The PDK used here is IHP SG13G2 with a modified .lib file: the timing, capacitance and power values were changed, while the .lef, .gds and wire RC files are unchanged. All results below are for the modified .lib, and differ from what the original PDK gives.

[src/rtl/user_mgr_arb.sv]
`default_nettype none
// ----------------------------------------------------------------------------
// user_mgr_arb : round-robin OBI manager arbiter with in-order response routing
// Revision     : 1.0
// ----------------------------------------------------------------------------
module user_mgr_arb #(
  parameter int unsigned NUM_MGR    = 2,
  parameter int unsigned ADDR_WIDTH = 32,
  parameter int unsigned DATA_WIDTH = 32,
  parameter int unsigned ID_WIDTH   = 1,
  parameter int unsigned MAX_TRANS  = 2
) (
  input  logic                             clk_i,
  input  logic                             rst_i,
  input  logic [NUM_MGR-1:0]               src_req_i,
  input  logic [NUM_MGR*ADDR_WIDTH-1:0]    src_addr_i,
  input  logic [NUM_MGR*DATA_WIDTH-1:0]    src_wdata_i,
  input  logic [NUM_MGR*DATA_WIDTH/8-1:0]  src_be_i,
  input  logic [NUM_MGR-1:0]               src_we_i,
  input  logic [NUM_MGR*ID_WIDTH-1:0]      src_id_i,
  output logic [NUM_MGR-1:0]               src_gnt_o,
  output logic [NUM_MGR-1:0]               src_rvalid_o,
  output logic [DATA_WIDTH-1:0]            src_rdata_o,
  output logic [ID_WIDTH-1:0]              src_rid_o,
  output logic                             src_err_o,
  output logic                             mgr_req_o,
  output logic [ADDR_WIDTH-1:0]            mgr_addr_o,
  output logic [DATA_WIDTH-1:0]            mgr_wdata_o,
  output logic [DATA_WIDTH/8-1:0]          mgr_be_o,
  output logic                             mgr_we_o,
  output logic [ID_WIDTH-1:0]              mgr_id_o,
  input  logic                             mgr_gnt_i,
  input  logic                             mgr_rvalid_i,
  input  logic [DATA_WIDTH-1:0]            mgr_rdata_i,
  input  logic [ID_WIDTH-1:0]              mgr_rid_i,
  input  logic                             mgr_err_i,
  output logic                             spurious_o
);

  localparam int unsigned BE_WIDTH = DATA_WIDTH / 8;
  localparam int unsigned IDX_W    = (NUM_MGR > 1) ? $clog2(NUM_MGR) : 1;
  localparam int unsigned PTR_W    = (MAX_TRANS > 1) ? $clog2(MAX_TRANS) : 1;
  localparam int unsigned CNT_W    = $clog2(MAX_TRANS + 1);

  typedef enum logic [0:0] {
    ST_IDLE   = 1'b0,
    ST_LOCKED = 1'b1
  } state_e;

  state_e             state_q;
  logic [IDX_W-1:0]   rr_q, rr_d;
  logic [IDX_W-1:0]   lock_idx_q;
  logic [IDX_W-1:0]   fifo_q [MAX_TRANS];
  logic [PTR_W-1:0]   wptr_q, wptr_d;
  logic [PTR_W-1:0]   rptr_q, rptr_d;
  logic [CNT_W-1:0]   count_q, count_d;
  logic               spurious_q;

  logic               full, empty;
  logic               sel_valid;
  logic [IDX_W-1:0]   sel;
  logic [IDX_W-1:0]   head;
  logic               req_ok, push, pop;

  function automatic logic [PTR_W-1:0] ptr_inc(input logic [PTR_W-1:0] p);
    return (p == PTR_W'(MAX_TRANS - 1)) ? '0 : p + PTR_W'(1);
  endfunction

  function automatic logic [IDX_W-1:0] idx_inc(input logic [IDX_W-1:0] p);
    return (p == IDX_W'(NUM_MGR - 1)) ? '0 : p + IDX_W'(1);
  endfunction

  assign full  = (count_q == CNT_W'(MAX_TRANS));
  assign empty = (count_q == '0);
  assign head  = fifo_q[rptr_q];

  // A stalled request keeps its source selected so the A-channel stays stable.
  always_comb begin
    int unsigned k;
    k         = 0;
    sel       = rr_q;
    sel_valid = 1'b0;
    if (state_q == ST_LOCKED) begin
      sel       = lock_idx_q;
      sel_valid = 1'b1;
    end else if (!full) begin
      for (int unsigned i = 0; i < NUM_MGR; i++) begin
        k = (32'(rr_q) + i) % NUM_MGR;
        if (!sel_valid && src_req_i[k]) begin
          sel       = IDX_W'(k);
          sel_valid = 1'b1;
        end
      end
    end
  end

  assign req_ok = sel_valid & ~rst_i;
  assign push   = req_ok & mgr_gnt_i;
  assign pop    = mgr_rvalid_i & ~empty & ~rst_i;

  always_comb begin
    src_gnt_o    = '0;
    src_rvalid_o = '0;
    for (int unsigned k = 0; k < NUM_MGR; k++) begin
      src_gnt_o[k]    = push && (sel == IDX_W'(k));
      src_rvalid_o[k] = pop && (head == IDX_W'(k));
    end
  end

  assign mgr_req_o   = req_ok;
  assign mgr_addr_o  = rst_i ? '0 : src_addr_i[sel*ADDR_WIDTH +: ADDR_WIDTH];
  assign mgr_wdata_o = rst_i ? '0 : src_wdata_i[sel*DATA_WIDTH +: DATA_WIDTH];
  assign mgr_be_o    = rst_i ? '0 : src_be_i[sel*BE_WIDTH +: BE_WIDTH];
  assign mgr_we_o    = ~rst_i & src_we_i[sel];
  assign mgr_id_o    = rst_i ? '0 : src_id_i[sel*ID_WIDTH +: ID_WIDTH];

  assign src_rdata_o = rst_i ? '0 : mgr_rdata_i;
  assign src_rid_o   = rst_i ? '0 : mgr_rid_i;
  assign src_err_o   = ~rst_i & mgr_err_i;
  assign spurious_o  = ~rst_i & spurious_q;

  always_comb begin
    rr_d    = push ? idx_inc(sel) : rr_q;
    wptr_d  = push ? ptr_inc(wptr_q) : wptr_q;
    rptr_d  = pop ? ptr_inc(rptr_q) : rptr_q;
    count_d = count_q;
    if (push && !pop) begin
      count_d = count_q + CNT_W'(1);
    end else if (pop && !push) begin
      count_d = count_q - CNT_W'(1);
    end
  end

  always_ff @(posedge clk_i) begin
    if (push) begin
      fifo_q[wptr_q] <= sel;
    end
  end

  always_ff @(posedge clk_i) begin
    if (rst_i) begin
      state_q    <= ST_IDLE;
      rr_q       <= '0;
      lock_idx_q <= '0;
      wptr_q     <= '0;
      rptr_q     <= '0;
      count_q    <= '0;
      spurious_q <= 1'b0;
    end else begin
      case (state_q)
        ST_IDLE: begin
          if (sel_valid && !mgr_gnt_i) begin
            state_q    <= ST_LOCKED;
            lock_idx_q <= sel;
          end
        end
        ST_LOCKED: begin
          if (mgr_gnt_i) begin
            state_q <= ST_IDLE;
          end
        end
        default: state_q <= ST_IDLE;
      endcase
      rr_q    <= rr_d;
      wptr_q  <= wptr_d;
      rptr_q  <= rptr_d;
      count_q <= count_d;
      // A response with nothing outstanding is dropped but remembered.
      if (mgr_rvalid_i && empty) begin
        spurious_q <= 1'b1;
      end
    end
  end

endmodule
`default_nettype wire

[config.mk]
export PLATFORM = ihp-sg13g2
export DESIGN_NAME = user_mgr_arb
export DESIGN_NICKNAME = d
export VERILOG_FILES = /design/src/rtl/user_mgr_arb.sv
export SDC_FILE = /design/constraint.sdc
export NUM_CORES = 1
export LEC_CHECK = 0
export BUFFER_PORTS_ARGS = -buffer_cell sg13g2_buf_2
export CORE_MARGIN = 20
export CORE_UTILIZATION = 40
export CTS_BUF_LIST = sg13g2_buf_8
export CTS_CLUSTER_DIAMETER = 200
export DETAILED_ROUTE_END_ITERATION = 7
export LIB_FILES = /design/modified/sg13g2_stdcell_typ_1p20V_25C.lib
export PLACE_DENSITY = 0.88
export RECOVER_POWER = 100
export REMOVE_ABC_BUFFERS = 1
export SKIP_LAST_GASP = 1
export SLEW_MARGIN = 15
export SYNTH_ARGS = -nofsm -noshare
export SYNTH_HDL_FRONTEND = slang
export SYNTH_SLANG_ARGS = --single-unit
export TNS_END_PERCENT = 50
[constraint.sdc]
create_clock -name clk_i -period 1.8 [get_ports clk_i]
set_input_delay 0.36 -clock clk_i [delete_from_list [all_inputs] [get_ports clk_i]]
set_output_delay 0.36 -clock clk_i [all_outputs]
set_load 0.01 [all_outputs]
[ihp-sg13g2_excerpts/config.mk]
# Some lines of ihp-sg13g2/config.mk
# The design's config.mk overrides what is set with ?=.
export DONT_USE_CELLS += \
sg13g2_lgcp_1 \
sg13g2_sighold \
sg13g2_slgcp_1 \
sg13g2_dfrbp_2
export IO_PLACER_V ?= Metal2
export IO_PLACER_H ?= Metal3
export MIN_ROUTING_LAYER    ?= Metal2
export MAX_ROUTING_LAYER    ?= Metal5
[ihp-sg13g2_excerpts/tech.lef]
# Some lines of ihp-sg13g2/lef/sg13g2_tech.lef
LAYER Metal1
  TYPE ROUTING ;
  DIRECTION HORIZONTAL ;
  PITCH 0.42 ;
  WIDTH 0.16 ;
END Metal1
LAYER Metal2
  TYPE ROUTING ;
  DIRECTION VERTICAL ;
  PITCH 0.48 ;
  WIDTH 0.20 ;
END Metal2
LAYER Metal3
  TYPE ROUTING ;
  DIRECTION HORIZONTAL ;
  PITCH 0.42 ;
  WIDTH 0.20 ;
END Metal3
LAYER Metal4
  TYPE ROUTING ;
  DIRECTION VERTICAL ;
  PITCH 0.48 ;
  WIDTH 0.20 ;
END Metal4
LAYER Metal5
  TYPE ROUTING ;
  DIRECTION HORIZONTAL ;
  PITCH 0.42 ;
  WIDTH 0.20 ;
END Metal5
# Some lines of ihp-sg13g2/lef/sg13g2_stdcell.lef
SITE CoreSite
  CLASS CORE ;
  SIZE 0.48 BY 3.78 ;
END CoreSite
[ihp-sg13g2_excerpts/setRC.tcl]
# Some lines of ihp-sg13g2/setRC.tcl
# Resistance in kohm and capacitance in pF, per um of wire. Final timing uses extracted values instead.
set_layer_rc -layer Metal2 -resistance 2.53519E-03 -capacitance 1.69121E-04
set_layer_rc -layer Metal3 -resistance 1.54329E-03 -capacitance 1.82832E-04
set_layer_rc -layer Metal4 -resistance 6.31424E-04 -capacitance 1.66454E-04
set_layer_rc -layer Metal5 -resistance 6.84051E-04 -capacitance 8.57431E-05
set_wire_rc -signal -resistance 2.07259E-03 -capacitance 1.73072E-04
set_wire_rc -clock -resistance 2.48603E-03 -capacitance 1.44812E-04
[ihp-sg13g2_excerpts/modified/cells.lib]
/* Modified .lib (not the original IHP SG13G2 values) */
/* Excerpt of the modified library that the flow read. Cells: for some kinds of gate, the type with
   the most total area after synthesis of run 1. Some cells of the worst setup path after layout of
   run 1 are included. Some of that path's arcs have their delay table, with only the index points
   near the path's slews and loads. Of an arc's conditions, only those that set its delay on the
   path are kept. The other tables are samples, cut to their first index points. Everything else is
   left out. */
/* /design/modified/sg13g2_stdcell_typ_1p20V_25C.lib (modified) */
library (sg13g2_stdcell_typ_1p20V_25C) {
  delay_model : table_lookup;
  capacitive_load_unit (1,pf);
  leakage_power_unit : "1pW";
  time_unit : "1ns";
  voltage_unit : "1V";
  nom_voltage : 1.2;
  power_lut_template (POWER_7x7ds1) {
    variable_1 : input_transition_time;
    variable_2 : total_output_net_capacitance;
  }
  lu_table_template (TIMING_DELAY_7x7ds1) {
    variable_1 : input_net_transition;
    variable_2 : total_output_net_capacitance;
  }
  power_lut_template (passive_POWER_7x1ds1) {
    variable_1 : input_transition_time;
  }
  cell (sg13g2_a21oi_1) {
    area : 9.072;
    cell_leakage_power : 234.678;
    pin (Y) {
      direction : "output";
      function : "!((A1*A2)+B1)";
      max_capacitance : 0.3;
    }
    pin (A1) {
      direction : "input";
      capacitance : 0.00304406;
    }
    pin (A2) {
      direction : "input";
      capacitance : 0.00307998;
    }
    pin (B1) {
      direction : "input";
      capacitance : 0.00290707;
    }
  }
  cell (sg13g2_a221oi_1) {
    area : 14.5152;
    pin (Y) {
      direction : "output";
      function : "!((A1*A2)+(B1*B2)+C1)";
      max_capacitance : 0.3;
      timing () {
        related_pin : "B1";
        timing_sense : negative_unate;
        timing_type : combinational;
        when : "(A1 * !A2 * B2 * !C1)";
        cell_rise (TIMING_DELAY_7x7ds1) {
          index_1 ("0.0186, 0.0966");
          index_2 ("0.001, 0.0234, 0.039");
          values ( \
            "0.11166, 0.346591, 0.507531", \
            "0.142863, 0.381362, 0.542999" \
          );
        }
      }
    }
    pin (A1) {
      direction : "input";
      capacitance : 0.00299622;
    }
    pin (A2) {
      direction : "input";
      capacitance : 0.00303249;
    }
    pin (B1) {
      direction : "input";
      capacitance : 0.00295378;
    }
    pin (B2) {
      direction : "input";
      capacitance : 0.0030508;
    }
    pin (C1) {
      direction : "input";
      capacitance : 0.00288446;
    }
  }
  cell (sg13g2_and3_1) {
    area : 12.7008;
    cell_leakage_power : 391.588;
    pin (X) {
      direction : "output";
      function : "(A*B*C)";
      max_capacitance : 0.3;
      timing () {
        related_pin : "A";
        timing_sense : positive_unate;
        timing_type : combinational;
        cell_rise (TIMING_DELAY_7x7ds1) {
          index_1 ("0.0186, 0.0966, 0.174");
          index_2 ("0.001, 0.0234");
          values ( \
            "0.0943954, 0.173783", \
            "0.127785, 0.207709", \
            "0.152091, 0.233627" \
          );
        }
      }
    }
    pin (A) {
      direction : "input";
      capacitance : 0.00202858;
    }
    pin (B) {
      direction : "input";
      capacitance : 0.00201153;
    }
    pin (C) {
      direction : "input";
      capacitance : 0.00201798;
    }
  }
  cell (sg13g2_buf_16) {
    area : 45.36;
    cell_leakage_power : 2105.79;
    pin (X) {
      direction : "output";
      function : "A";
      max_capacitance : 4.8;
    }
    pin (A) {
      direction : "input";
      capacitance : 0.0126169;
    }
  }
  cell (sg13g2_buf_8) {
    area : 23.5872;
    pin (X) {
      direction : "output";
      function : "A";
      max_capacitance : 2.4;
      timing () {
        related_pin : "A";
        timing_sense : positive_unate;
        timing_type : combinational;
        cell_rise (TIMING_DELAY_7x7ds1) {
          index_1 ("0.0966, 0.174, 0.3294, 0.6408");
          index_2 ("0.001, 0.1872");
          values ( \
            "0.144265, 0.25825", \
            "0.182145, 0.299154", \
            "0.23692, 0.360802", \
            "0.312441, 0.45104" \
          );
        }
      }
    }
    pin (A) {
      direction : "input";
      capacitance : 0.00633868;
    }
  }
  cell (sg13g2_dfrbpq_1) {
    area : 48.9888;
    cell_leakage_power : 903.613;
    pin (Q) {
      direction : "output";
      function : "IQ";
      max_capacitance : 0.3;
      timing () {
        related_pin : "CLK";
        timing_sense : non_unate;
        timing_type : rising_edge;
        cell_rise (TIMING_DELAY_7x7ds1) {
          index_1 ("0.0186, 0.0966, 0.174");
          index_2 ("0.001, 0.0234");
          values ( \
            "0.137555, 0.194969", \
            "0.170617, 0.228538", \
            "0.193206, 0.25102" \
          );
        }
      }
    }
    pin (CLK) {
      direction : "input";
      capacitance : 0.00196647;
      internal_power () {
        rise_power (passive_POWER_7x1ds1) {
          index_1 ("0.0186, 0.0966");
          values ( \
            "0.00883744, 0.0085284" \
          );
        }
      }
    }
    pin (D) {
      direction : "input";
      capacitance : 0.00100793;
    }
    pin (RESET_B) {
      direction : "input";
      capacitance : 0.00361153;
    }
    ff (IQ,IQN) {
      clear : "RESET_B'";
      clocked_on : "CLK";
      next_state : "D";
    }
  }
  cell (sg13g2_inv_1) {
    area : 5.4432;
    cell_leakage_power : 163.808;
    pin (Y) {
      direction : "output";
      function : "!(A)";
      max_capacitance : 0.3;
    }
    pin (A) {
      direction : "input";
      capacitance : 0.00266673;
    }
  }
  cell (sg13g2_inv_2) {
    area : 7.2576;
    pin (Y) {
      direction : "output";
      function : "!(A)";
      max_capacitance : 0.6;
      timing () {
        related_pin : "A";
        timing_sense : negative_unate;
        timing_type : combinational;
        cell_rise (TIMING_DELAY_7x7ds1) {
          index_1 ("0.0186, 0.0966, 0.174");
          index_2 ("0.001, 0.0468");
          values ( \
            "0.0227099, 0.107064", \
            "0.0427526, 0.160929", \
            "0.0524847, 0.203333" \
          );
        }
      }
    }
    pin (A) {
      direction : "input";
      capacitance : 0.00527764;
    }
  }
  cell (sg13g2_mux2_1) {
    area : 18.144;
    cell_leakage_power : 386.752;
    pin (X) {
      direction : "output";
      function : "(!S*A0)+(S*A1)";
      max_capacitance : 0.3;
      timing () {
        related_pin : "S";
        timing_sense : negative_unate;
        timing_type : combinational;
        when : "(A0 * !A1)";
        cell_fall (TIMING_DELAY_7x7ds1) {
          index_1 ("0.0186, 0.0966");
          index_2 ("0.001, 0.0234");
          values ( \
            "0.131677, 0.19445", \
            "0.163392, 0.226097" \
          );
        }
      }
      internal_power () {
        related_pin : "S";
        rise_power (POWER_7x7ds1) {
          index_1 ("0.0186, 0.0966, 0.174");
          index_2 ("0.001, 0.0234, 0.039");
          values ( \
            "0.00644451, 0.00671473, 0.00673426", \
            "0.00637966, 0.00663618, 0.00667764", \
            "0.0063575, 0.00656376, 0.00660749" \
          );
        }
      }
    }
    pin (A0) {
      direction : "input";
      capacitance : 0.00275274;
    }
    pin (A1) {
      direction : "input";
      capacitance : 0.00285576;
    }
    pin (S) {
      direction : "input";
      capacitance : 0.00499981;
    }
  }
  cell (sg13g2_nand2_1) {
    area : 7.2576;
    cell_leakage_power : 188.49;
    pin (Y) {
      direction : "output";
      function : "!(A*B)";
      max_capacitance : 0.3;
      timing () {
        related_pin : "A";
        timing_sense : negative_unate;
        timing_type : combinational;
        cell_rise (TIMING_DELAY_7x7ds1) {
          index_1 ("0.0186, 0.0966");
          index_2 ("0.001, 0.0234, 0.039");
          values ( \
            "0.0186288, 0.0712254, 0.106679", \
            "0.0358386, 0.106201, 0.142919" \
          );
        }
      }
    }
    pin (A) {
      direction : "input";
      capacitance : 0.00227988;
    }
    pin (B) {
      direction : "input";
      capacitance : 0.00235271;
    }
  }
  cell (sg13g2_nor2b_1) {
    area : 9.072;
    cell_leakage_power : 199.295;
    pin (Y) {
      direction : "output";
      function : "!(A+!B_N)";
      max_capacitance : 0.3;
      timing () {
        related_pin : "A";
        timing_sense : negative_unate;
        timing_type : combinational;
        cell_rise (TIMING_DELAY_7x7ds1) {
          index_1 ("0.0186, 0.0966");
          index_2 ("0.001, 0.0234");
          values ( \
            "0.0370881, 0.176492", \
            "0.0611668, 0.213528" \
          );
        }
      }
      internal_power () {
        related_pin : "B_N";
        rise_power (POWER_7x7ds1) {
          index_1 ("0.0186, 0.0966, 0.174");
          index_2 ("0.001, 0.0234");
          values ( \
            "0.00305609, 0.00317324", \
            "0.0029863, 0.00313626", \
            "0.00296295, 0.00310068" \
          );
        }
      }
    }
    pin (A) {
      direction : "input";
      capacitance : 0.00251419;
    }
    pin (B_N) {
      direction : "input";
      capacitance : 0.0019487;
    }
  }
  cell (sg13g2_o21ai_1) {
    area : 9.072;
    cell_leakage_power : 329.264;
    pin (Y) {
      direction : "output";
      function : "!((A1+A2)*B1)";
      max_capacitance : 0.3;
      timing () {
        related_pin : "A1";
        timing_sense : negative_unate;
        timing_type : combinational;
        cell_fall (TIMING_DELAY_7x7ds1) {
          index_1 ("0.0186, 0.0966, 0.174");
          index_2 ("0.001, 0.0234, 0.039");
          values ( \
            "0.0523673, 0.159764, 0.232888", \
            "0.0827298, 0.199507, 0.273161", \
            "0.101571, 0.233117, 0.30968" \
          );
        }
      }
    }
    pin (A1) {
      direction : "input";
      capacitance : 0.00343898;
    }
    pin (A2) {
      direction : "input";
      capacitance : 0.00340741;
    }
    pin (B1) {
      direction : "input";
      capacitance : 0.00327382;
    }
  }
  cell (sg13g2_or2_1) {
    area : 9.072;
    cell_leakage_power : 204.513;
    pin (X) {
      direction : "output";
      function : "(A+B)";
      max_capacitance : 0.3;
      timing () {
        related_pin : "A";
        timing_sense : positive_unate;
        timing_type : combinational;
        cell_rise (TIMING_DELAY_7x7ds1) {
          index_1 ("0.0186, 0.0966");
          index_2 ("0.001, 0.0234, 0.039");
          values ( \
            "0.055803, 0.121118, 0.164116", \
            "0.0925951, 0.158428, 0.201479" \
          );
        }
      }
    }
    pin (A) {
      direction : "input";
      capacitance : 0.00190094;
    }
    pin (B) {
      direction : "input";
      capacitance : 0.00176878;
    }
  }
  cell (sg13g2_tiehi) {
    area : 7.2576;
    cell_leakage_power : 104.519;
    pin (L_HI) {
      direction : "output";
      function : "1";
    }
  }
  cell (sg13g2_xor2_1) {
    area : 14.5152;
    cell_leakage_power : 473.132;
    pin (X) {
      direction : "output";
      function : "(A^B)";
      max_capacitance : 0.3;
      timing () {
        related_pin : "A";
        timing_sense : non_unate;
        timing_type : combinational;
        cell_rise (TIMING_DELAY_7x7ds1) {
          index_1 ("0.0186, 0.0966");
          index_2 ("0.001, 0.0234, 0.039");
          values ( \
            "0.0563772, 0.18304, 0.269792", \
            "0.083846, 0.214816, 0.30185" \
          );
        }
      }
    }
    pin (A) {
      direction : "input";
      capacitance : 0.00476857;
    }
    pin (B) {
      direction : "input";
      capacitance : 0.00426256;
    }
  }
}
(results with the modified .lib)
-- Word level (Yosys, flattened, before mapping)
Memories as Yosys holds them, arrays and structs flattened. A register that Yosys moved wholly into a read port is not among the register bits.
Index checks and enable logic that the tools add are counted.
- bits in registers: 8
- bits in latches: 0
- RAM bits: 2
- memory bits (read-only): 0
- input port bits: 180
- output and inout port bits: 110
- logic and storage cells: 83
- memories: 1
- $add $sub $neg: 6
- multiply operators: 0
- div/mod/pow operators: 0
- $lt $le $gt $ge: 3
- equality and inequality tests: 1
- shift-type cells: 4
- multiplexer cells: 33
- bitwise logic cells: 12
- reductions and logical operators: 16
- memories (memory ; words ; width ; rd ports ; clocked after Yosys merged registers in ; write ports ; RTL line ; text):
    fifo_q ; 2 ; 1 ; 1 ; 1 ; 1 ; 53 ; logic [IDX_W-1:0] fifo_q [MAX_TRANS];
- operator list (kind ; count):
    $shiftx A64 B7 Y32 ; 2
    $mux W32 ; 3
    $mux W1 ; 26
    $logic_and A1 B1 Y1 ; 9
    $shiftx A8 B4 Y4 ; 1
    $and A1 B1 Y1 ; 7
    $lt A1 B2 Y1 const B ; 3
    $not A1 Y1 ; 5
    $add A1 B1 Y1 const B ; 4
    $logic_not A1 Y1 ; 4
    $mux W2 ; 2
    $mux W4 ; 1
    $add A2 B1 Y2 const B ; 1
    $eq A2 B2 Y1 const B ; 1
    $logic_not A2 Y1 ; 1
    $pmux W1 S2 ; 1
    $reduce_and A2 Y1 ; 1
    $reduce_bool A2 Y1 ; 1
    $shiftx A2 B2 Y1 ; 1
    $sub A2 B1 Y2 const B ; 1

-- Longest topological paths before layout
Gate-level depths: netlist of run 1.
- depth after elaboration: 16
- mapped depth: 8
- gate-level depth less buffers: 4

-- Worst setup path after synthesis of run 1
Ideal clock, no wire load.
- path type: input-to-output
- from: input port src_req_i[0]
- to: output port mgr_addr_o[17]
- arrival: 1.296 ns
- slack: 0.144 ns
- stages: 7
- path buffers: 3
- cell sequence: inv_1 o21ai_1 a221oi_1 buf_8 buf_16 buf_16 mux2_1
- word-level cells in the longest chain between the ends: 12
- elaborated cells between the ends (all ways): 14
- classes of those cells: shift: 1; mux: 11; reduce/logical: 2
- ends and longest elaborated chain (element ; RTL line ; text):
    start, declared ; 15 ; input logic [NUM_MGR-1:0] src_req_i,
    $mux W1 (implied by the code) (2 in series) ; 89 ; if (!sel_valid && src_req_i[k]) begin
    $mux W1 ; 89 ;
    $mux W1 ; 86 ; end else if (!full) begin
    $mux W1 ; 83 ; if (state_q == ST_LOCKED) begin
    $logic_not A1 Y1 ; 89 ;
    $logic_and A1 B1 Y1 (*) ; 89 ;
    $mux W1 (*) ; 89 ;
    $mux W1 (*) ; 86 ;
    $mux W1 (*) ; 83 ;
    $shiftx A64 B7 Y32 (*) ; 111 ; assign mgr_addr_o = rst_i ? '0 : src_addr_i[sel*ADDR_WIDTH +: ADDR_WIDTH];
    $mux W32 (*) ; 111 ;
    end, declared ; 27 ; output logic [ADDR_WIDTH-1:0] mgr_addr_o,
Mark *: on every way between the ends. The rest lies on a longest branch, timed or not. The select of a mux whose other input is x is not followed.

-- Final worst setup path of run 1
- from: input port src_req_i[0]
- to: output port mgr_wdata_o[0]
- word-level cells in the longest chain between the ends: 12
- elaborated cells between the ends (all ways): 14
- classes of those cells: shift: 1; mux: 11; reduce/logical: 2
- ends and longest elaborated chain (element ; RTL line ; text):
    $mux W1 (implied by the code) (2 in series) ; 89 ;
    $mux W1 ; 89 ;
    $mux W1 ; 86 ;
    $mux W1 ; 83 ;
    $logic_not A1 Y1 ; 89 ;
    $logic_and A1 B1 Y1 (*) ; 89 ;
    $mux W1 (*) ; 89 ;
    $mux W1 (*) ; 86 ;
    $mux W1 (*) ; 83 ;
    $shiftx A64 B7 Y32 (*) ; 112 ; assign mgr_wdata_o = rst_i ? '0 : src_wdata_i[sel*DATA_WIDTH +: DATA_WIDTH];
    $mux W32 (*) ; 112 ;
    end, declared ; 28 ; output logic [DATA_WIDTH-1:0] mgr_wdata_o,
Marks and branches as above.

-- Cells and area after synthesis of run 1, for the excerpt's cell types
- instances and area (cell ; count ; total area (um^2)):
    nor2b_1 ; 177 ; 1605.7
    mux2_1 ; 73 ; 1324.5
    dfrbpq_1 ; 11 ; 538.9
    buf_16 ; 6 ; 272.2
    buf_8 ; 4 ; 94.3
    a21oi_1 ; 7 ; 63.5
    o21ai_1 ; 4 ; 36.3
    nand2_1 ; 4 ; 29.0
    inv_1 ; 5 ; 27.2
    or2_1 ; 3 ; 27.2
    a221oi_1 ; 1 ; 14.5
    xor2_1 ; 1 ; 14.5
    and3_1 ; 1 ; 12.7
    tiehi ; 1 ; 7.3
    other types (13) ; 57 ; 499.0
    total ; 355 ; 4566.8

-- Worst setup path after layout of run 1, arc by arc
Loads are pin plus wire capacitance. Wire resistance can move a delay away from a plain table lookup.
- path type: input-to-output
- arrival at the input port: 0.3600 ns
- arcs (cell ; arc ; transitions ; wire delay to the input (ns) ; slew at the input (ns) ; fanout ; load capacitance (pF) ; arc delay (ns) ; arrival at the output (ns)):
    buf_8 ; A to X ; fall to fall ; 0.0001 ; 0.0002 ; 2 ; 0.0104 ; 0.0886 ; 0.4487
    inv_2 ; A to Y ; fall to rise ; 0.0001 ; 0.0291 ; 2 ; 0.0094 ; 0.0417 ; 0.4906
    o21ai_1 ; A1 to Y ; rise to fall ; 0.0001 ; 0.0349 ; 1 ; 0.0042 ; 0.0741 ; 0.5648
    a221oi_1 ; B1 to Y ; fall to rise ; 0.0000 ; 0.0508 ; 1 ; 0.0069 ; 0.1872 ; 0.7520
    buf_8 ; A to X ; rise to rise ; 0.0000 ; 0.1823 ; 4 ; 0.0520 ; 0.2169 ; 0.9690
    buf_16 ; A to X ; rise to rise ; 0.0007 ; 0.0680 ; 7 ; 0.0823 ; 0.1476 ; 1.1172
    buf_16 ; A to X ; rise to rise ; 0.0010 ; 0.0538 ; 6 ; 0.0431 ; 0.1252 ; 1.2434
    mux2_1 ; S to X ; rise to fall ; 0.0004 ; 0.0396 ; 1 ; 0.0128 ; 0.1731 ; 1.4168
    buf_8 ; A to X ; fall to fall ; 0.0002 ; 0.0594 ; 1 ; 0.0161 ; 0.1353 ; 1.5523
- arrival: 1.5525 ns
- data required time: 1.4400 ns
- slack: -0.1125 ns

(results with the modified .lib)
==> results.toml, run 1 <==
[die]
dieHeight_um = 147
taps = 0
fp.dieW_um = 147
dieArea_mm2 = 0.0216
start_util_pct = 42.0
boundaryPins = 290
rows = 27
core_mm2 = 0.0109

[hold_path]
holdPathStages = 2
min_from = "spurious_q$_SDFFE_PP0P_"
hold_path_class = "reg -> reg"
hold_end = "spurious_q$_SDFFE_PP0P_"

[setup_path]
rr_endpoint = "fifo_q[0]$_DFFE_PP_"
critical_path_class = "in -> out"
crit_path_max_fanout = 7
critPathSlowestCell = "buf_8"
crit_path_cell_trace = "buf_8, inv_2, o21ai_1, a221oi_1, buf_8, buf_16, buf_16, mux2_1, buf_8"
reg2reg_setup_slack_ns = 0.53
r2r_start = "count_q[1]$_SDFFE_PP0P_"
worst_ep_required_time_ns = 1.44
cp-end-kind = "output port"
cpMostUsedCell = "buf_8"
cp-start-kind = "input port"
cp.arrival_ns = 1.55
worst-r2r-cell-count = 7
max_stage_delay_ns = 0.22

[power_and_ir_drop]
power_density_mw_per_mm2 = 150
p_leak_uw = 0.447
vdd_drop_max_mv = 3.29

[logic_synthesis]
yosysWarningCount = 1
synth_cell_type_count = 27
synthCells = 355
yosys.area.top_type = "nor2b_1"
yosysSeqAreaShare_pct = 11.8
synth_area_mm2 = 0.00457
yosysTopAreaCellShare_pct = 35.2
ys_ff_latch = 11
synth_area_leaders = "nor2b_1 35%, mux2_1 29%, dfrbpq_1 12%, buf_16 6.0%, buf_1 3.5%"
syn_area_per_cell_um2 = 12.9

[drt]
wl_metal2_um = 10300
drcViolationCount = 0
vias = 3433
drt_iter0_drc = 170
wirelength_um = 19400
vias_per_cell = 5.00
wl_metal4_um = 588
ant_nets = 0
wl_per_cell_um = 28.3
wl_metal3_um = 8600
drt-pass1-iter-count = 4

[clock_network]
cts_buffers = 3
numClockSinks = 11
ctsHtreeMaxLevel = 1
root_buffer = "buf_8"
clk_latency_ns = 0.20
cts_tree = "done"
cts.hold.buffers_added = 0
cts_buffer_depth = 2
clkTransAtPathRegs_ns = 0.04

[layout]
final_common_cell = "buf_2"
n_antenna_cell = 0
most-common-layout-cells = "279 x buf_2, 177 x nor2b_1, 73 x mux2_1"
layout.nets = 867
area_growth_pct = 75.5
num-fill-cells = 505
post-route-util_pct = 73.7
drive_above_1_share_pct = 47.1

[timing]
layout_setup_ws_ns = -0.113
rsz0062_at_grt = "true"
fmax_mhz = 523
worst_hold_slack_ns = 0.264
setup_violations = 65
drv_slew = 0
worstMarginPinSlew_ns = 0.237
slew_headroom_pct = 90.5
period_share_pct = 106
drv_fanout = 0
fin_worst_skew_ns = 0.00392
hold_viol = 0
timing.final.crit_period_ns = 1.91

[job]
max-cap-violations = 0

[grt]
grt_start_max_net_pins = 9
track_usage_pct = 11.6
antenna_found_initial = 0
grt_pass1_wl_um = 27300
grt_pass1_vias = 3567
overflow = 0

[place]
io_buffers = 289
gp_congestion = 0.738
hpwl_um = 17100

[status]
status = "complete, but fails checks"
violations = "setup timing"
[layout make-up]
class | count | area (µm²) | share of cell area, %
repair buffers | 353 | 3860 | 48.2
clock buffers | 3 | 70.8 | 0.883
flip-flops and latches | 11 | 541 | 6.75
tie cells | 11 | 79.8 | 0.996
multi-input cells | 302 | 3430 | 42.7
clock inverters | 1 | 5.44 | 0.0679
inverters | 5 | 29.0 | 0.362
[cell families after synthesis]
group,count (synthesis),share of synthesized area (%)
AOI/OAI and AO/OA,16,3.62
xor gates and xnor gates,1,0.318
buffers and inverters,41,13.0
DFF,11,11.8
muxes,73,29.0
other,1,0.159
and+or+nand+nor,212,42.1
[power by group]
group	switching (µW)	total [µW]	internal, µW
sequential	9.51	302	293
clock	52.5	138	85.0
combinational	325	763	437
[sequential cells by signal, summed over array words and instances, names as in the netlist, named ones only]
register / cells
rr_q: 1
spurious_q: 1
count_q: 2
rptr_q: 1
lock_idx_q: 1
fifo_q: 2
state_q: 1
wptr_q: 1
[through the flow]
step	area, µm²	cells	setup slack [ns]	setup TNS [ns]	power [µW]
2_1_floorplan	4070	329	-3.62	-264.04	735
3_3_place_gp	7190	681	-0.450	-27.78	908
3_5_place_dp	7190	681	-0.519	-31.31	929
4_1_cts	7760	686	-0.115	-5.74	1160
5_1_grt	8010	686	-0.206	-13.29	1270
6_report	8010	686	-0.113	-5.54	1200
[synth_stat cells]
master      n
a21o_1      4
a21oi_1     7
a221oi_1    1
and2_1      1
and3_1      1
buf_1      22
buf_16      6
buf_2       3
buf_4       1
buf_8       4
dfrbpq_1   11
inv_1       5
mux2_1     73
nand2_1     4
nand2b_1    3
nand3_1     3
nand3b_1    1
nor2_1      8
nor2b_1   177
nor2b_2     1
nor3_1      7
nor4_1      2
o21ai_1     4
or2_1       3
or4_1       1
tiehi       1
xor2_1      1
[critical path: cells and delay by family]
family	cells	cell delay [ns]
multiplexers	1	0.17
buffers and inverters	6	0.77
AO/OA/AOI/OAI	2	0.26
[how the worst max path moves through the flow]
stage	startpoint	slack, ns	depth (start not counted)	endpoint
floorplan	src_req_i[0]	-3.62	4	src_gnt_o[1]
global placement	src_req_i[0]	-0.45	8	mgr_wdata_o[11]
detailed placement	src_req_i[0]	-0.52	8	mgr_wdata_o[11]
CTS	count_q[1]$_SDFFE_PP0P_	-0.11	8	mgr_wdata_o[26]
global route	count_q[1]$_SDFFE_PP0P_	-0.21	8	mgr_addr_o[25]
finish	src_req_i[0]	-0.11	9	mgr_wdata_o[0]
[metal layers]
metal / GRT usage, % / up-vias / part of all wire [%]
Metal2: 29.3 / 1539 / 53
Metal5: 0 / - / 0
Metal4: 0.258 / 0 / 3.0
Metal3: 18.1 / 94 / 44
Metal1: - / 1800 / -
[repair_timing]
item / in CTS / in global routing
gates cloned: 0 / 0
setup endpoints to repair: 72 / 91
pin swaps: 1 / 0
hold endpoints to repair: 0 / 0
setup buffers: 1 / 0
resized for setup: 51 / 17
(Power assumes the default switching activity.)
==> run 2: changes to the inputs <==
- CAP_MARGIN: default -> 5
- PLACE_DENSITY: 0.88 -> 0.83
(results with the modified .lib)
==> run 2 against run 1 <==
  * The run still ends with setup timing unresolved
  * Cell count is 1.3% higher
  * Non-clock buffer count is 9 higher
  * Via count is 6.4% higher
  * Clock power hardly changed
  * Fmax is 7.5% lower
  * Cell area is 7.0% higher
  * Routed wire length is 7.7% higher
  * Count of clock-buffer cells in the layout stayed put
  * Die area stayed put
  * Global-route usage is 0.59 points higher
  * Utilization is 5.1 points higher
  * Register-to-register slack worse by 0.08 ns
  * Largest cell class unchanged
==> results.toml, run 2 (synthesis results as in run 1) <==
[timing]
fmax_mhz = 483
layout_setup_ws_ns = -0.268
period_share_pct = 115
hold_viol = 0
timing.final.crit_period_ns = 2.07
slew_headroom_pct = 88.6
drv_slew = 0
fin_worst_skew_ns = 0.00185
drv_fanout = 0
worstMarginPinSlew_ns = 0.287
tns_ns = -13.41
setup_violations = 73
rsz0062_at_grt = "true"

[job]
max-cap-violations = 0

[drt]
vias = 3651
wl_metal2_um = 11200
vias_per_cell = 5.25
ant_nets = 0
wirelength_um = 20900
wl_metal3_um = 8620
drcViolationCount = 0
wl_metal4_um = 1090
drt_iter0_drc = 278
wl_per_cell_um = 30.1
drt-pass1-iter-count = 4

[die]
boundaryPins = 290
start_util_pct = 42.0
core_mm2 = 0.0109
dieHeight_um = 147
taps = 0
dieArea_mm2 = 0.0216
rows = 27
fp.dieW_um = 147

[layout]
final_area_mm2 = 0.00857
most-common-layout-cells = "240 x buf_2, 177 x nor2b_1, 73 x mux2_1"
n_antenna_cell = 0
post-route-util_pct = 78.8
final_common_cell = "buf_2"
layout.nets = 876
num-fill-cells = 461
area_growth_pct = 87.7
reg_top3 = "count_q x2, fifo_q x2"
drive_above_1_share_pct = 43.3

[setup_path]
crit_path_cell_trace = "buf_8, inv_4, o21ai_1, a221oi_1, buf_8, buf_16, buf_1, mux2_1, buf_8"
max_stage_delay_ns = 0.29
cp-start-kind = "input port"
worst-r2r-cell-count = 6
critPathSlowestCell = "a221oi_1"
cpMostUsedCell = "buf_8"
worst_ep_required_time_ns = 1.44
cp.arrival_ns = 1.71
cp-end-kind = "output port"
reg2reg_setup_slack_ns = 0.45
critical_path_class = "in -> out"
crit_path_max_fanout = 5

[hold_path]
holdPathStages = 2
hold_path_class = "reg -> reg"

[clock_network]
clk_latency_ns = 0.20
root_buffer = "buf_8"
cts_buffer_depth = 2
ctsHtreeMaxLevel = 1
numClockSinks = 11
clkTransAtPathRegs_ns = 0.04
cts_buffers = 3
cts_tree = "done"

[grt]
track_usage_pct = 12.2
grt_pass1_vias = 3636
antenna_found_initial = 0
grt_start_max_net_pins = 9
grt_pass1_wl_um = 28500
overflow = 0

[power_and_ir_drop]
power_density_mw_per_mm2 = 153
p_leak_uw = 0.412
vdd_drop_max_mv = 2.36

[place]
io_buffers = 289
placed_cell_area_mm2 = 0.00724
hpwl_um = 17400
gp_congestion = 0.709

[status]
status = "complete, but fails checks"
violations = "setup timing"
[run 2: cell types whose count changed in the layout (fill, tap and decap cells not counted)]
cell    before  now
buf_1       36   67
buf_16       8   21
buf_2      279  240
buf_8       33   37
inv_2        1    0
inv_4        0    1
[run 2: worst paths after layout]
check,from,end
hold / removal,spurious_q$_SDFFE_PP0P_,spurious_q$_SDFFE_PP0P_
hold reg to reg,spurious_q$_SDFFE_PP0P_,spurious_q$_SDFFE_PP0P_
setup / recovery,src_req_i[0],mgr_be_o[2]
setup reg to reg,count_q[1]$_SDFFE_PP0P_,fifo_q[0]$_DFFE_PP_
[run 2: power breakdown]
group          switching (µW)  internal, µW  total, µW
logic                     352           517        869
registers                9.07           293        302
clock network            52.4          85.0        138
[run 2: cell type report]
type | instances | area, µm² | share of cell area (%)
Timing Repair Buffer | 362 | 4420 | 51.5
Multi-Input combinational cell | 302 | 3430 | 40.0
Sequential cell | 11 | 541 | 6.31
Tie cell | 11 | 79.8 | 0.931
Clock buffer | 3 | 70.8 | 0.825
Inverter | 5 | 32.7 | 0.381
Clock inverter | 1 | 5.44 | 0.0635
[run 2: critical path: cells and delay by family]
kind	cells	cell delay (ns)
buffers and inverters	6	0.80
AOI/OAI and AO/OA	2	0.37
muxes	1	0.18
[run 2: per-stage QoR]
| stage | hold slack, ns | instances | worst slack (ns) | total power, µW |
|---|---|---|---|---|
| 5_1_grt | 0.294 | 695 | -0.384 | 1380 |
| 4_1_cts | 0.266 | 694 | -0.257 | 1230 |
| 2_1_floorplan | 0.239 | 329 | -3.62 | 735 |
| 3_5_place_dp | 0.256 | 689 | -0.314 | 933 |
| 3_3_place_gp | 0.253 | 689 | -0.276 | 911 |
| 6_report | 0.265 | 695 | -0.268 | 1310 |
[run 2: what timing repair did]
item | in CTS | in global routing
pin swaps | 2 | 2
setup buffers | 1 | 1
endpoints found under the setup margin | 68 | 72
hold buffers | 0 | 0
gates resized for setup | 66 | 30
[run 2: layer usage]
metal / GRT usage (%) / part of all wire, % / vias to the layer above
Metal5: 0 / 0 / -
Metal4: 0.193 / 5.2 / 0
Metal3: 17.9 / 41 / 160
Metal2: 32.4 / 54 / 1665
Metal1: - / - / 1826
==> run 3: changes to the inputs <==
- PLACE_DENSITY: 0.83 -> default
- PLACE_DENSITY_LB_ADDON: default -> 0.05
- REMOVE_ABC_BUFFERS: 1 -> default
(results with the modified .lib)
==> run 3 against run 2 <==
  * The run still ends with setup timing unresolved
  * Clock power about the same
  * Utilization shrank 1.6 points
  * Worst setup slack better by 0.10 ns
  * Largest cell class unchanged
  * Clock skew shrank 0.0016 ns
  * Sequential power about the same
  * Routed wire length down 15%
  * Largest power group unchanged
  * Register-to-register slack improved by 0.07 ns
==> results.toml, run 3 (synthesis results as in run 1) <==
[setup_path]
crit_path_max_fanout = 6
max_stage_delay_ns = 0.24
path_delay_family = "buffers and inverters"
cp.depth = 9
worst_ep_required_time_ns = 1.44
worst-r2r-cell-count = 7
cp-start-kind = "input port"
critical_path_class = "in -> out"
critPathSlowestCell = "a221oi_1"
cpMostUsedCell = "buf_8"
critPathBufInv = 6
cp.arrival_ns = 1.61
cp-end-kind = "output port"
crit_path_cell_trace = "buf_8, inv_2, o21ai_1, a221oi_1, buf_8, buf_16, buf_1, mux2_1, buf_8"

[place]
hpwl_um = 15600
dpl_worst_slack_ns = -0.390
gp_congestion = 0.658
io_buffers = 289

[power_and_ir_drop]
total_power_uw = 1250
power_frac_seq_pct = 24.2
intPower_uw = 866
power.switching_uw = 382
swShare_pct = 30.6
p_leak_uw = 0.413
p_comb_share_pct = 64.9
p_clk_share_pct = 10.9
vdd_drop_max_mv = 1.94
power_density_mw_per_mm2 = 149

[layout]
num-fill-cells = 499
final_common_cell = "buf_2"
drive_above_1_share_pct = 46.2
layout.nets = 874
post-route-util_pct = 77.2
most-common-layout-cells = "263 x buf_2, 177 x nor2b_1, 73 x mux2_1"
n_antenna_cell = 0
reg_top3 = "count_q x2, fifo_q x2"
area_growth_pct = 83.9

[grt]
track_usage_pct = 10.3
antenna_found_initial = 0
grt_pass1_vias = 3361
overflow = 0
grt_pass1_wl_um = 24300
grt_start_max_net_pins = 9

[drt]
wl_per_cell_um = 25.6
drcViolationCount = 0
wl_metal2_um = 10400
wl_metal4_um = 367
wl_metal3_um = 6960
ant_nets = 0
drt_iter0_drc = 159
drt-pass1-iter-count = 4
vias_per_cell = 4.78
wirelength_um = 17800
vias = 3314

[clock_network]
cts_buffer_depth = 2
ctsHtreeMaxLevel = 1
clkTransAtPathRegs_ns = 0.04
numClockSinks = 11
cts_tree = "done"
clk_latency_ns = 0.19
cts_buffers = 3
cts.hold.buffers_added = 0
root_buffer = "buf_8"

[timing]
period_share_pct = 109
fmax_mhz = 509
hold_viol = 0
drv_fanout = 0
drv_slew = 0
slew_headroom_pct = 90.7
setup_violations = 72
layout_setup_ws_ns = -0.166
timing.final.crit_period_ns = 1.97
rsz0062_at_grt = "true"
worstMarginPinSlew_ns = 0.234
fin_worst_skew_ns = 0.000271

[die]
rows = 27
core_mm2 = 0.0109
boundaryPins = 290
start_util_pct = 42.0
dieHeight_um = 147
fp.dieW_um = 147
dieArea_mm2 = 0.0216
taps = 0

[job]
max-cap-violations = 0

[hold_path]
hold_path_class = "reg -> reg"
holdPathStages = 2

[status]
violations = "setup timing"
status = "complete, but fails checks"
[run 3: changes by cell type in the layout (fill, tap and decap cells not counted)]
cell    delta
inv_2      +1
buf_1     -21
inv_4      -1
buf_8      +2
buf_2     +23
buf_16     -6
[run 3: worst register-to-register path: cells and delay by family (launching register included)]
kind | cells | stage delay, ns
mux | 1 | 0.09
buf+inv | 3 | 0.48
compound gates | 2 | 0.33
flops | 1 | 0.17
simple gates | 1 | 0.11
[run 3: repair_timing]
action / in CTS / in global routing
setup endpoints to repair: 72 / 72
resized for setup: 56 / 28
setup buffers: 5 / 0
pin swaps: 2 / 2
[run 3: final cells by class]
cell class                 count  area, µm²  area share (%)
timing repair buffer         360       4250            50.6
sequential                    11        541            6.44
clock inverter                 1       5.44          0.0648
clock buffer                   3       70.8           0.842
multi-input combinational    302       3430            40.8
inverter                       5       29.0           0.346
tie                           11       79.8           0.950
[run 3: power groups by stage]
stage | registers, µW | clock network [µW] | logic, µW
CTS | 302 | 139 | 731
detailed placement | 305 | 0 | 612
global placement | 304 | 0 | 598
finish | 302 | 135 | 810
floorplan | 301 | 0 | 399
global route | 304 | 149 | 867
[run 3: worst paths after layout]
check,start,end,slack [ns]
setup / recovery,src_req_i[0],mgr_addr_o[17],-0.17
hold / removal,spurious_q$_SDFFE_PP0P_,spurious_q$_SDFFE_PP0P_,0.28
setup reg to reg,count_q[1]$_SDFFE_PP0P_,fifo_q[0]$_DFFE_PP_,0.52
hold reg to reg,spurious_q$_SDFFE_PP0P_,spurious_q$_SDFFE_PP0P_,0.28
[run 3: metal layers]
layer	part of all wire [%]	GRT usage [%]	up-vias
Metal1	-	-	1818
Metal5	0	0	-
Metal3	39	15.1	68
Metal2	59	27.9	1428
Metal4	2.1	0	0
[run 3: through the flow]
step / std cells / hold slack (ns) / cell area, µm² / TNS, ns
after floorplan: 365 / 0.240 / 4640 / 0
after global placement: 684 / 0.256 / 7210 / -17.75
after detailed placement: 684 / 0.275 / 7210 / -21.63
after CTS: 693 / 0.284 / 7940 / -5.35
after global routing: 693 / 0.312 / 8400 / -14.38
final: 693 / 0.280 / 8400 / -10.53
